==> config.mk <==
export PLATFORM = asap7
export DESIGN_NAME = mem_access_stage
export DESIGN_NICKNAME = d
export VERILOG_FILES = /design/src/rtl/riscv_pkg.sv /design/src/rtl/mem_access_stage_load_align.sv /design/src/rtl/mem_access_stage.sv
export SDC_FILE = /design/constraint.sdc
export NUM_CORES = 1
export LEC_CHECK = 0
export BUFFER_PORTS_ARGS = -buffer_cell BUFx2_ASAP7_75t_R
export CAP_MARGIN = 0
export CORE_UTILIZATION = 33
export CORNER = BC
export CTS_CLUSTER_DIAMETER = 50
export CTS_CLUSTER_SIZE = 30
export DETAILED_ROUTE_END_ITERATION = 10
export PLACE_DENSITY = 0.56
export SYNTH_ARGS = -nofsm -noshare
export SYNTH_HDL_FRONTEND = slang
export SYNTH_HIERARCHICAL = 1
export SYNTH_MINIMUM_KEEP_SIZE = 0
export SYNTH_SLANG_ARGS = --single-unit
==> constraint.sdc <==
# times in ps, capacitances in fF
create_clock -name i_clk -period 230 [get_ports i_clk]
set_clock_uncertainty 20 [all_clocks]
set_input_delay 46 -clock i_clk [delete_from_list [all_inputs] [get_ports i_clk]]
set_output_delay 46 -clock i_clk [all_outputs]
set_load 5 [all_outputs]
==> src/rtl/riscv_pkg.sv <==
// riscv_pkg: shared funct3 encodings and memory-stage FSM states.
package riscv_pkg;
  localparam logic [2:0] F3_LB  = 3'b000;
  localparam logic [2:0] F3_LH  = 3'b001;
  localparam logic [2:0] F3_LW  = 3'b010;
  localparam logic [2:0] F3_LBU = 3'b100;
  localparam logic [2:0] F3_LHU = 3'b101;
  localparam logic [2:0] F3_SB  = 3'b000;
  localparam logic [2:0] F3_SH  = 3'b001;
  localparam logic [2:0] F3_SW  = 3'b010;
  typedef enum logic {MEM_IDLE, MEM_WAIT} mem_state_t;
endpackage

==> src/rtl/mem_access_stage_load_align.sv <==
// load_align: picks the addressed byte/half of a read word and sign- or zero-extends it.
module load_align
  import riscv_pkg::*;
(
  input  logic [31:0] rdata_i,
  input  logic [1:0]  off_i,
  input  logic [2:0]  funct3_i,
  output logic [31:0] data_o
);
  logic [7:0]  b;
  logic [15:0] h;
  assign b = rdata_i[{off_i, 3'b000} +: 8];
  assign h = off_i[1] ? rdata_i[31:16] : rdata_i[15:0];
  // Unlisted funct3 encodings fall through to a full-word load.
  always_comb
    data_o = funct3_i == F3_LB  ? {{24{b[7]}}, b}  :
             funct3_i == F3_LBU ? {24'h0, b}       :
             funct3_i == F3_LH  ? {{16{h[15]}}, h} :
             funct3_i == F3_LHU ? {16'h0, h}       : rdata_i;
endmodule

==> src/rtl/mem_access_stage.sv <==
// mem_access_stage: drives the data-memory bus, stalls on wait states, and owns the MEM/WB register.
module mem_access_stage
  import riscv_pkg::*;
#(
  parameter int XLEN = 32
) (
  input  logic            i_clk,
  input  logic            i_rst_n,
  input  logic            i_ex_mem_valid,
  input  logic [XLEN-1:0] i_ex_mem_alu_result,
  input  logic [XLEN-1:0] i_ex_mem_store_data,
  input  logic [4:0]      i_ex_mem_rd,
  input  logic [2:0]      i_ex_mem_funct3,
  input  logic            i_ex_mem_reg_write,
  input  logic            i_ex_mem_mem_to_reg,
  input  logic            i_ex_mem_mem_read,
  input  logic            i_ex_mem_mem_write,
  output logic            o_dmem_req,
  output logic            o_dmem_we,
  output logic [XLEN-1:0] o_dmem_addr,
  output logic [XLEN-1:0] o_dmem_wdata,
  output logic [3:0]      o_dmem_wstrb,
  input  logic            i_dmem_ready,
  input  logic [XLEN-1:0] i_dmem_rdata,
  output logic            o_mem_stall,
  output logic [XLEN-1:0] o_mem_wb_read_data,
  output logic [XLEN-1:0] o_mem_wb_alu_result,
  output logic [4:0]      o_mem_wb_rd,
  output logic            o_mem_wb_reg_write,
  output logic            o_mem_wb_mem_to_reg,
  output logic            o_mem_misaligned
);
  mem_state_t state_q, state_d;
  logic mem_op, is_byte, is_half, misaligned;
  logic [1:0] off;
  logic [XLEN-1:0] load_data;
  assign off        = i_ex_mem_alu_result[1:0];
  assign is_byte    = i_ex_mem_funct3[1:0] == 2'b00;
  assign is_half    = i_ex_mem_funct3[1:0] == 2'b01;
  assign mem_op     = i_ex_mem_valid & (i_ex_mem_mem_read | i_ex_mem_mem_write);
  assign misaligned = mem_op & (is_half ? off[0] : ~is_byte & |off);
  // Gating with reset drops an outstanding request immediately when reset hits mid-access.
  assign o_dmem_req   = i_rst_n & mem_op & ~misaligned;
  assign o_dmem_we    = i_ex_mem_mem_write;
  assign o_dmem_addr  = {i_ex_mem_alu_result[XLEN-1:2], 2'b00};
  assign o_dmem_wdata = is_byte ? {4{i_ex_mem_store_data[7:0]}} :
                        is_half ? {2{i_ex_mem_store_data[15:0]}} : i_ex_mem_store_data;
  assign o_dmem_wstrb = ~i_ex_mem_mem_write ? 4'b0000 :
                        is_byte ? 4'b0001 << off :
                        is_half ? 4'b0011 << off : 4'b1111;
  assign o_mem_stall  = o_dmem_req & ~i_dmem_ready;
  load_align u_align (
    .rdata_i (i_dmem_rdata),
    .off_i   (off),
    .funct3_i(i_ex_mem_funct3),
    .data_o  (load_data)
  );
  always_comb
    state_d = state_q == MEM_IDLE ? (o_mem_stall ? MEM_WAIT : MEM_IDLE)
                                  : (i_dmem_ready ? MEM_IDLE : MEM_WAIT);
  always_ff @(posedge i_clk or negedge i_rst_n) begin
    if (!i_rst_n) begin
      state_q             <= MEM_IDLE;
      o_mem_wb_read_data  <= '0;
      o_mem_wb_alu_result <= '0;
      o_mem_wb_rd         <= '0;
      o_mem_wb_reg_write  <= 1'b0;
      o_mem_wb_mem_to_reg <= 1'b0;
      o_mem_misaligned    <= 1'b0;
    end else begin
      state_q          <= state_d;
      o_mem_misaligned <= misaligned;
      if (o_mem_stall) begin
        o_mem_wb_reg_write <= 1'b0;
      end else begin
        o_mem_wb_read_data  <= (i_ex_mem_valid & i_ex_mem_mem_read & ~misaligned) ? load_data : '0;
        o_mem_wb_alu_result <= i_ex_mem_alu_result;
        o_mem_wb_rd         <= i_ex_mem_rd;
        o_mem_wb_reg_write  <= i_ex_mem_reg_write & i_ex_mem_valid & ~misaligned;
        o_mem_wb_mem_to_reg <= i_ex_mem_mem_to_reg;
      end
    end
  end
endmodule
[Yosys cells after proc, flatten, opt, wreduce, memory -nomap -nowiden]
Cells that the tools add are included.
Word-level totals
  bits in registers: 72
  input port bits: 112
  logic and storage cells: 43
  output and inout bits: 143
Operators by class
  bitwise operators: 14
  reduce and logical (&&, ||, !) cells: 3
  mux-type cells: 13
  equality and inequality tests: 4
  shifts and indexed selects: 3
Operator list (number)
  two-way mux 32 bit: 7
  indexed part select 32 x 6 -> 8 bit: 1
  two-way mux 16 bit: 1
  two-way mux 4 bit: 3
  bitwise AND 1 bit: 10
  equality test 3 bit, second input constant: 2
  << shifter 1 x 2 -> 4 bit, first input constant: 1
  << shifter 2 x 2 -> 4 bit, first input constant: 1
  equality test 3 x 1 -> 1 bit, second input constant: 1
  zero test 3 bit: 1
  NOT 1 bit: 3
  equality test 2 x 1 -> 1 bit, second input constant: 1
  zero test 2 bit: 1
  two-way mux 1 bit: 2
  OR reduction 2 bit: 1
  bitwise OR 1 bit: 1

[Logic depth before layout (Yosys ltp)]
Gate-level depths: netlist of the first run.
  depth after elaboration: 9
  gate-level depth with buffers: 8
  mapped depth without buffers: 5

[Cells and area by module]
The synthesis of the first run kept the hierarchy.
Modules (own cells, without submodules)
  mem_access_stage: instances 1, seq. area each 27.294 µm², cells an instance 411, area an instance 55.127 µm²
  load_align: instances 1, seq. area each 0.000 µm², cells an instance 138, area an instance 13.924 µm²

[Worst setup path before layout of the first run]
Ideal clock, no wire load.
  kind: input to output
  from: input i_ex_mem_alu_result[1]
  to: output o_mem_stall
  slack: 7.8 ps
  buffers on the path: 3
  stages on the path: 6
  arrival: 156.2 ps
  required time: 164.0 ps
  cells stage by stage: BUFx6f -> OA21x2 -> OR5x1 -> BUFx6f -> INVx3 -> BUFx4f
On the way
  cells in the longest elaborated chain, start to end: 7
Ends and longest elaborated chain
  start, declared: RTL line mem_access_stage.sv:10  | input logic [XLEN-1:0] i_ex_mem_alu_result,
  OR reduction 2 bit: RTL line mem_access_stage.sv:41  | assign misaligned = mem_op & (is_half ? off[0] : ~is_byte & |off);
  bitwise AND 1 bit: RTL line mem_access_stage.sv:41
  two-way mux 1 bit: RTL line mem_access_stage.sv:41
  bitwise AND 1 bit: RTL line mem_access_stage.sv:41
  NOT 1 bit: RTL line mem_access_stage.sv:43  | assign o_dmem_req = i_rst_n & mem_op & ~misaligned;
  bitwise AND 1 bit: RTL line mem_access_stage.sv:43
  bitwise AND 1 bit: RTL line mem_access_stage.sv:51  | assign o_mem_stall = o_dmem_req & ~i_dmem_ready;
  end, declared: RTL line mem_access_stage.sv:25  | output logic o_mem_stall,
No other way between the ends.

[Worst setup path after layout of the first run]
  from: input i_ex_mem_funct3[1]
  to: output o_dmem_wdata[26]
On the way
  cells in the longest elaborated chain, start to end: 3
  elaborated cells on any way between the ends: 4
  classes of those cells: eq/ne (1); mux (2); reduce/logical (1)
Ends and longest elaborated chain
  start, declared: RTL line mem_access_stage.sv:13  | input logic [2:0] i_ex_mem_funct3,
  equality test 2 x 1 -> 1 bit: RTL line mem_access_stage.sv:39  | assign is_half = i_ex_mem_funct3[1:0] == 2'b01;
  two-way mux 32 bit: RTL line mem_access_stage.sv:47  | is_half ? {2{i_ex_mem_store_data[15:0]}} : i_ex_mem_store_data;
  two-way mux 32 bit (*): RTL line mem_access_stage.sv:46  | assign o_dmem_wdata = is_byte ? {4{i_ex_mem_store_data[7:0]}} :
  end, declared: RTL line mem_access_stage.sv:21  | output logic [XLEN-1:0] o_dmem_wdata,
Mark *: on every way between the ends. The rest lies on a longest branch, timed or not.

==> results of run 1 <==
-- how the worst min path moves through the flow --
stage | endpoint | slack [ps]
6_report | o_mem_wb_rd[2] | 3
5_1_grt | o_mem_wb_rd[0] | 0.1
4_1_cts | o_mem_wb_rd[2] | 0.6
3_5_place_dp | o_mem_wb_read_data[4] | 28
3_3_place_gp | o_mem_wb_read_data[20] | 28
2_1_floorplan | o_mem_misaligned | 9
-- stage by stage --
step,instance area (µm²),std cells,TNS (ps)
finish,95.03,989,0
global route,95.03,989,-0.01553
CTS,94.71,986,0
detailed placement,90.28,932,-3.995
global placement,90.28,932,0
floorplan,72.20,621,0
-- cell families (layout without fill, tap and decap cells) --
kind of cell | count (synthesis) | in the layout | share of synthesized area
simple gates | 106 | 106 | 0.1375
flops | 72 | 72 | 0.3953
other cells | 2 | 74 | 0.001267
buf+inv | 175 | 437 | 0.1611
compound gates | 194 | 194 | 0.3049
-- per-layer routing --
layer / vias to the layer above / part of all wire / routed length (µm) / track usage
M2: 3305 / 0.36 / 719 / 0.1946
M3: 472 / 0.44 / 879 / 0.1673
M7: - / 0 / 0 / 0
M1: 2372 / - / - / -
M5: 0 / 0.047 / 93 / 0.02991
M6: 0 / 0 / 0 / 0
M4: 113 / 0.15 / 306 / 0.04547
-- synth_stat cells, types with 7 or more instances --
cell type	count
INVx1	93
OA211x2	10
AND4x1	13
OA21x2	28
AO22x2	10
NAND2x1	14
OAI21x1	7
AO22x1	25
BUFx2	63
DFFASRHQNx1	72
AO221x1	18
AND2x2	32
BUFx6f	8
NOR2x1	42
AO21x1	88
-- where the power goes --
group          internal [mW]  switching (mW)
clock                  0.149           0.166
sequential             0.353          0.0150
combinational          0.189           0.242
total                  0.691           0.424
-- cell type report --
class                      instances  area share
multi-input combinational        300      0.3216
sequential                        72      0.2872
timing repair buffer             327      0.2634
inverter                          95     0.04449
tie                               74     0.03406
tap                              106     0.03253
clock buffer                      13     0.01488
clock inverter                     2    0.001841
-- worst max-delay path, delay by kind of cell --
kind	cells	cell delay (ps)
compound gates	1	19
buf+inv	5	82
-- timing repair --
item	CTS	global route
hold endpoints to repair	37	1
resized for setup	0	4
hold buffers	39	1
endpoints found under the setup margin	0	18
setup buffers	0	2
==> qor.yml, run 1 <==
cts:
  cts_buffers: 9
  clk_pin_slew_ps: 16
  cts_max_level: 3
  root_buffer: "BUFx4"
  tritoncts: "built"
  clk_latency_ps: 46
  cts.sinks: 72
  clk_path_buf_depth: 2
power_and_ir_drop:
  power_mw: 1.115
  max-vdd-ir-drop_uv: 2582
  p_leak_nw: 45.99
  power.density_mw_per_mm2: 11730
critical_path:
  slowest_delay_ps: 20
  cp_max_fo: 33
  worstPathRequired_ps: 164
  timing.rr.start: "o_mem_wb_alu_result[9]"
  r2r_cells: 2
  slowest_stage: "BUFx6f"
  cp_cell_sequence: "BUFx2 -> BUFx6f -> INVx2 -> BUFx4f -> AO21x1 -> BUFx2"
  crit_top_cell: "BUFx2"
  r2r_end: "o_mem_wb_alu_result[9]"
  path_class: "in2out"
  crit_path_start: "i_ex_mem_funct3[1]"
  crit_arrival_ps: 161
  endpoint: "o_dmem_wdata[26]"
  startpoint_type: "input port"
  end_kind: "primary output"
  r2r_slack_ps: 128
timing:
  hold_viol_final: 0
  layout_setup_ws_ps: 3.372
  fmax_mhz: 4413
  hold_ws_ps: 3.168
  slew_headroom: 0.3860
  tightest_slew_ps: 196.5
  drv_slew: 0
  finalCriticalPeriod_ps: 226.6
  finalSetupViolCount: 0
  period_share: 0.9853
placed_design:
  gp_congestion: 0.5507
  pre_cts_ws_ps: -0.8329
  post-dp-hpwl_mm: 1.579
  io_buffers: 252
drt:
  via_count: 6262
  drt-vias-per-instance: 6.332
  wl_per_cell_um: 2.021
  drt-initial-drc-count: 182
  wl_mm: 1.999
  drc: 0
  drtAntennaViolNets: 0
  drt_pass1_iterations: 4
grt:
  grt_pass1_wl_mm: 3.039
  grt_remaining_overflow: 0
  grt_pass1_vias: 6017
  grt_use_total: 0.08864
  grt_max_degree: 73
logic_synthesis:
  ys.flop_type: "DFFASRHQNx1"
  synth_warnings: 33
  synth_area_um2: 69.05
  ys_ff_latch: 72
  ys_top_cells_by_area: "DFFASRHQNx1 (40%), AO21x1 (11%), BUFx2 (6.7%)"
  syn_area_per_cell_um2: 0.1258
  ys_types: 31
  synth-async-reset-ratio: 1.000
  synth_top_cell_by_area: "DFFASRHQNx1"
  netlist_instances: 549
  yosysSeqAreaShare: 0.3953
  synth.top_cell.area_share: 0.3953
run_status:
  outcome: "finished, final reports clean"
finish:
  regArea_um2: 27.29
  layout_common_cells: "BUFx2 (293), INVx1 (91), AO21x1 (88)"
  multi_input_area_um2: 30.56
  top_regs: "o_mem_wb_alu_result (32), o_mem_wb_read_data (32), o_mem_wb_rd (5)"
  layout.nets: 991
  syn_to_final_growth_pct: 37.63
  fillers: 1116
  diodes: 0
  post-route-util: 0.4606
  final_common_cell: "BUFx2"
  drive_above_1_share: 0.4915
hold_path:
  hp-class: "in2reg"
  hold_depth: 3
  min-delay-start: "i_ex_mem_rd[2]"
die:
  die_x_um: 16.47
  coreArea_um2: 206.3
  dieArea_um2: 271.1
  ios: 255
  rows: 53
  die_y_um: 16.47
  initial_core_util: 0.3347
flow_run:
  drv_cap: 0
No activity file was read; power rests on OpenSTA's default activity.
==> run 2, diff against run 1 <==
- PLACE_DENSITY: 0.56 -> 0.59
- clock period: 230 -> 185 ps (I/O delays scaled with it)
==> run 2 against run 1 <==
- the flow now finishes with violations (negative setup slack)
- sequential share of layout area down 3.0 points
- clock power grew 39%
- routed wire length rose by 4.6%
- critical path depth grew 1
- clock-buffer cell count shrank 2
- die area is the same
- global-route usage increased by 0.18 points
- via count rose by 6.5%
- register-to-register slack worse by 58 ps
- non-clock buffer count rose by 99
- cell count rose by 10%
==> qor.yml, run 2 (synthesis gave the netlist of run 1 again) <==
run_status:
  outcome: "complete, but fails checks"
  violations: "negative setup slack"
drt:
  wl_per_cell_um: 1.919  # -5.0%
  drt-vias-per-instance: 6.127  # -3.2%
  wl_m2_um: 783  # +8.9%
  wl_m3_um: 903  # +2.7%
  drt_pass1_iterations: 4  # unchanged
  drt-initial-drc-count: 198  # +8.8%
  drtAntennaViolNets: 0  # unchanged
  drc: 0  # unchanged
  wl_m4_um: 315  # +2.9%
  via_count: 6672  # +6.5%
  wl_mm: 2.090  # +4.6%
finish:
  fin_cells: 1089  # +10%
  stdcell_area_um2: 106.0  # +12%
  layout_common_cells: "BUFx2 (309), INVx1 (91), BUFx3 (91)"
  post-route-util: 0.5137  # +0.05314
  top_regs: "o_mem_wb_alu_result (32), o_mem_wb_read_data (32), o_mem_wb_rd (5)"
  fillers: 1137  # +1.9%
  final_common_cell: "BUFx2"
  diodes: 0  # unchanged
  syn_to_final_growth_pct: 53.51
  drive_above_1_share: 0.5453  # +0.05376
  layout.nets: 1090  # +10%
cts:
  cts.sinks: 72  # unchanged
  clk_pin_slew_ps: 19  # +2 ps
  cts_buffers: 9  # unchanged
  cts_max_level: 3  # unchanged
  tritoncts: "built"
  clk_path_buf_depth: 2  # unchanged
  clk_latency_ps: 47  # +2 ps
  root_buffer: "BUFx4"
critical_path:
  worstPathRequired_ps: 128  # -36 ps
  startpoint_type: "input port"
  r2r_slack_ps: 69  # -58 ps
  cp_max_fo: 5  # -85%
  path_class: "in2out"
  end_kind: "primary output"
  crit_arrival_ps: 137  # -23 ps
power_and_ir_drop:
  power.share.sequential: 0.298  # -0.032
  power_mw: 1.522  # +37%
  max-vdd-ir-drop_uv: 3839  # +49%
  p_comb_frac: 0.413  # +0.026
  swShare: 0.3750  # -0.005064
  power_switching_mw: 0.5708  # +35%
  p_leak_nw: 55.27  # +20%
  clkPwrFrac: 0.289  # +0.006
  power.density_mw_per_mm2: 14360  # +22%
  p_int_mw: 0.9513  # +38%
timing:
  hold_viol_final: 0  # unchanged
  drv_slew: 0  # unchanged
  finalCriticalPeriod_ps: 194.3
  layout_setup_ws_ps: -9.313  # -12.69 ps
  fmax_mhz: 5146
  hold_ws_ps: 2.520  # -0.6477 ps
  tightest_slew_ps: 161.3  # -35.14 ps
  slew_headroom: 0.4958  # +0.1098
  finalSetupViolCount: 14  # +14
  period_share: 1.050
  fin_setup_tns_ps: -83.19  # -83.19 ps
  rsz0062_at_grt: "true"
die:
  dieArea_um2: 271.1  # unchanged
  coreArea_um2: 206.3  # unchanged
  initial_core_util: 0.3347  # unchanged
  ios: 255  # unchanged
  rows: 53  # unchanged
  die_y_um: 16.47  # unchanged
  die_x_um: 16.47  # unchanged
placed_design:
  dp.cells: 941  # +0.97%
  place_area_um2: 91.53  # +1.4%
  post-dp-hpwl_mm: 1.532  # -3.0%
  gp_congestion: 0.5578  # +1.3%
  io_buffers: 252  # unchanged
  pre_cts_ws_ps: -32.02  # -31.18 ps
grt:
  grt_pass1_vias: 6067  # +0.83%
  grt_use_total: 0.09045  # +0.001807
  grt_remaining_overflow: 0  # unchanged
  grt_max_degree: 71  # -2.7%
  grt_pass1_wl_mm: 3.106  # +2.2%
flow_run:
  drv_cap: 0  # unchanged
hold_path:
  hp-class: "in2reg"
run 2: changes by cell type in the layout (fill, tap and decap cells not counted), sizes merged:
cell,change
BUF,+97
INV,+3
run 2: metal layers:
metal,track usage,share of wire,vias to the layer above
M5,0.02792,0.042,0
M7,0,0,-
M4,0.05135,0.15,117
M1,-,-,2571
M6,0,0,0
M2,0.2062,0.37,3506
M3,0.1625,0.43,478
run 2: repair_timing:
| item | CTS | global route |
|---|---|---|
| hold buffers | 90 | 4 |
| setup buffers | 8 | 29 |
| pin swaps | 7 | 7 |
| cloned | 2 | 0 |
| endpoints found under the setup margin | 30 | 64 |
| gates resized for setup | 56 | 19 |
| hold endpoints to repair | 51 | 4 |
run 2: final timing paths:
path                                        start  cells past startpoint                 endpoint
setup / recovery               i_ex_mem_funct3[0]                      7         o_dmem_wdata[29]
max in group asynchronous                 i_rst_n                      4  o_mem_wb_alu_result[14]
min in group asynchronous                 i_rst_n                      5         o_mem_misaligned
hold / removal                   i_dmem_rdata[30]                      3   o_mem_wb_read_data[30]
setup reg to reg                   o_mem_wb_rd[1]                      3           o_mem_wb_rd[1]
hold reg to reg            o_mem_wb_read_data[10]                      2   o_mem_wb_read_data[10]
run 2: final cells by class:
| type | count | area (µm²) | share of cell area |
|---|---|---|---|
| clock buffer | 11 | 1.385 | 0.01307 |
| timing repair buffer | 426 | 35.11 | 0.3312 |
| inverter | 95 | 4.287 | 0.04044 |
| sequential | 72 | 27.29 | 0.2575 |
| clock inverter | 5 | 0.4374 | 0.004127 |
| multi-input combinational | 300 | 31.16 | 0.2939 |
| tie | 74 | 3.237 | 0.03054 |
| tap | 106 | 3.091 | 0.02916 |
run 2: power by group through the flow:
stage                     logic [mW]  clock network (mW)  registers, mW
after global placement         0.526                   0          0.468
final                          0.629               0.439          0.454
after CTS                      0.595               0.447          0.457
after floorplan                0.360                   0          0.466
after global routing           0.653               0.466          0.455
after detailed placement       0.526                   0          0.468
run 2: worst max-delay path, stage by stage:
cell	delay, ps
BUFx12f	11
BUFx12f	13
BUFx12f	13
AND2x2	14
AO21x1	15
AO21x1	14
BUFx3	17
==> run 3, diff against run 2 <==
- ABC_AREA: not set -> 1
- CAP_MARGIN: 0 -> 20
- CTS_CLUSTER_SIZE: 30 -> 14
- PLACE_DENSITY: 0.59 -> 0.56
==> run 3 against run 2 <==
- the flow still finishes with violations (negative setup slack)
- fmax increased by 4.1%
- power grew 5.9%
- synthesized cell count up 30%
- critical endpoint is now o_dmem_wdata[31]
==> qor.yml, run 3 <==
run_status:
  outcome: "complete, but fails checks"
  violations: "negative setup slack"
critical_path:
  cp_max_fo: 6  # +1
  r2r_cells: 3  # unchanged
  r2r_end: "o_mem_wb_alu_result[8]"
  path_class: "in2out"
  end_kind: "primary output"
  worstPathRequired_ps: 128  # about the same
  timing.rr.start: "o_mem_wb_alu_result[8]"
  crit_arrival_ps: 130  # -8 ps
  startpoint_type: "input port"
  r2r_slack_ps: 81  # +11 ps
timing:
  hold_viol_final: 0  # unchanged
  layout_setup_ws_ps: -1.666  # +7.647 ps
  slew_headroom: 0.5610  # +0.06520
  tightest_slew_ps: 140.5  # -20.87 ps
  hold_ws_ps: 2.867  # +0.3464 ps
  finalSetupViolCount: 5  # -9
  drv_slew: 0  # unchanged
  rsz0062_at_grt: "true"
  period_share: 1.009  # -0.04134
  finalCriticalPeriod_ps: 186.7  # -7.647 ps
  fmax_mhz: 5357  # +4.1%
  fin_setup_tns_ps: -5.432  # +77.76 ps
die:
  die_x_um: 18.59  # +13%
  dieArea_um2: 345.4  # +27%
  die_y_um: 18.59  # +13%
  coreArea_um2: 272.2  # +32%
  rows: 61  # +15%
  initial_core_util: 0.3336  # -0.001073
  ios: 255  # unchanged
flow_run:
  drv_cap: 0  # unchanged
cts:
  tritoncts: "built"
  cts_max_level: 3  # unchanged
  cts_buffers: 9  # unchanged
  root_buffer: "BUFx4"
  clk_latency_ps: 47  # about the same
  clk_path_buf_depth: 2  # unchanged
  clk_pin_slew_ps: 21  # +2 ps
  cts.sinks: 72  # unchanged
finish:
  drive_above_1_share: 0.4412  # -0.1040
  diodes: 0  # unchanged
  top_regs: "o_mem_wb_alu_result (32), o_mem_wb_read_data (32), o_mem_wb_rd (5)"
  fillers: 1472  # +29%
  layout.nets: 1213  # +11%
  final_common_cell: "BUFx2"
  layout_common_cells: "BUFx2 (264), INVx1 (138), NAND3x1 (109)"
  syn_to_final_growth_pct: 37.43
  post-route-util: 0.4585  # -0.05526
power_and_ir_drop:
  max-vdd-ir-drop_uv: 6690  # +74%
  p_leak_nw: 68.86  # +25%
  power.density_mw_per_mm2: 12920  # -10%
grt:
  busiest_layer: "M2"
  m2_usage: 0.1860  # -0.02019
  grt_pass1_wl_mm: 3.485  # +12%
  grt_pass1_vias: 6837  # +13%
  grt_remaining_overflow: 0  # unchanged
  use_m3: 0.1508  # -0.01169
  grt_use_total: 0.07851  # -0.01194
  grt_max_degree: 73  # +2.8%
  m4_usage: 0.02660  # -0.02476
logic_synthesis:
  yosysSeqAreaShare: 0.3006  # -0.09464
  syn_area_per_cell_um2: 0.1275  # +1.4%
  synth.top_cell.area_share: 0.3006  # -0.09464
  netlist_instances: 712  # +30%
  ys_top_cells_by_count: "INVx1 (146), NAND3x1 (109), OAI21x1 (89), DFFASRHQNx1 (72), NAND2x1 (61)"
  synth.most_common_cell: "INVx1"
  ys_types: 25  # -19%
  synth_warnings: 33  # unchanged
  synth-async-reset-ratio: 1.000  # unchanged
  synth_top_cell_by_area: "DFFASRHQNx1"
  synth_area_um2: 90.79  # +31%
  ys_top_cells_by_area: "DFFASRHQNx1 (30%), NAND3x1 (19%), OAI21x1 (11%)"
  ys_ff_latch: 72  # unchanged
  ys.flop_type: "DFFASRHQNx1"
drt:
  via_count: 7180  # +7.6%
  wl_mm: 2.255  # +7.9%
  drt_pass1_iterations: 6  # +2
  drt-vias-per-instance: 5.847  # -4.6%
  wl_m3_mm: 1.021  # +13%
  wl_per_cell_um: 1.836  # -4.3%
  drt-initial-drc-count: 88  # -56%
  wl_m2_um: 884  # +13%
  drtAntennaViolNets: 0  # unchanged
  wl_m4_um: 231  # -27%
  drc: 0  # unchanged
placed_design:
  gp_congestion: 0.5269  # -5.5%
  io_buffers: 252  # unchanged
  pre_cts_ws_ps: -30.90  # +1.119 ps
  post-dp-hpwl_mm: 1.825  # +19%
hold_path:
  min-delay-start: "i_ex_mem_alu_result[29]"
  min_to: "o_mem_wb_alu_result[29]"
  hold_depth: 5  # +2
  hp-class: "in2reg"
run 3: stage by stage:
stage	cell area, µm²	power, mW	cells
after floorplan	95.09	0.9677	784
final	124.8	1.613	1228
after detailed placement	114.3	1.157	1126
after global routing	124.8	1.673	1228
after CTS	123.2	1.611	1225
after global placement	114.3	1.155	1126
run 3: cell families after synthesis:
logic type,count (synthesis),share of synthesized area
buffers and inverters,239,0.1705
AND/OR/NAND/NOR,232,0.3172
AO/OA/AOI/OAI,167,0.2107
flip-flops,72,0.3006
other,2,0.0009635
run 3: area by class of cell:
| cell class | instances | area, µm² | share of cell area |
|---|---|---|---|
| Sequential cell | 72 | 27.29 | 0.2187 |
| Inverter | 147 | 6.576 | 0.05270 |
| Tie cell | 74 | 3.237 | 0.02594 |
| Timing Repair Buffer | 398 | 33.48 | 0.2683 |
| Multi-Input combinational cell | 399 | 48.97 | 0.3925 |
| Clock buffer | 10 | 1.152 | 0.009231 |
| Tap cell | 122 | 3.558 | 0.02851 |
| Clock inverter | 6 | 0.5103 | 0.004090 |
run 3: layer usage:
layer / vias up / share of wire
M3: 400 / 0.45
M2: 3740 / 0.39
M7: - / 0
M1: 2896 / -
M6: 0 / 0
M5: 2 / 0.052
M4: 142 / 0.10
run 3: worst max-delay path: stages:
cell     delay (ps)
BUFx12f          11
NOR2x2           11
BUFx6f           16
AND2x4           14
AO221x1          22
BUFx3            17
run 3: power breakdown:
part / leakage [nW] / total, mW / internal (mW) / switching (mW)
combinational: 59.6 / 0.744 / 0.296 / 0.448
sequential: 8.02 / 0.462 / 0.452 / 0.0100
clock: 1.29 / 0.406 / 0.172 / 0.234
total: 68.9 / 1.61 / 0.921 / 0.692
run 3: repair_timing:
action | in CTS | in global routing
pin swaps | 6 | 9
setup endpoints to repair | 30 | 72
gates resized for setup | 33 | 67
setup buffers | 5 | 1
hold endpoints to repair | 85 | 10
hold buffers | 78 | 2
run 3: worst max-delay path by stage:
| stage | start | endpoint | depth (start not counted) |
|---|---|---|---|
| finish | i_ex_mem_funct3[1] | o_dmem_wdata[31] | 6 |
| global route | i_ex_mem_funct3[1] | o_dmem_wdata[24] | 6 |
| CTS | i_ex_mem_funct3[0] | o_dmem_wdata[29] | 6 |
| detailed placement | i_ex_mem_alu_result[0] | o_mem_stall | 6 |
| global placement | i_ex_mem_alu_result[0] | o_mem_stall | 6 |
| floorplan | i_ex_mem_alu_result[0] | o_mem_stall | 7 |
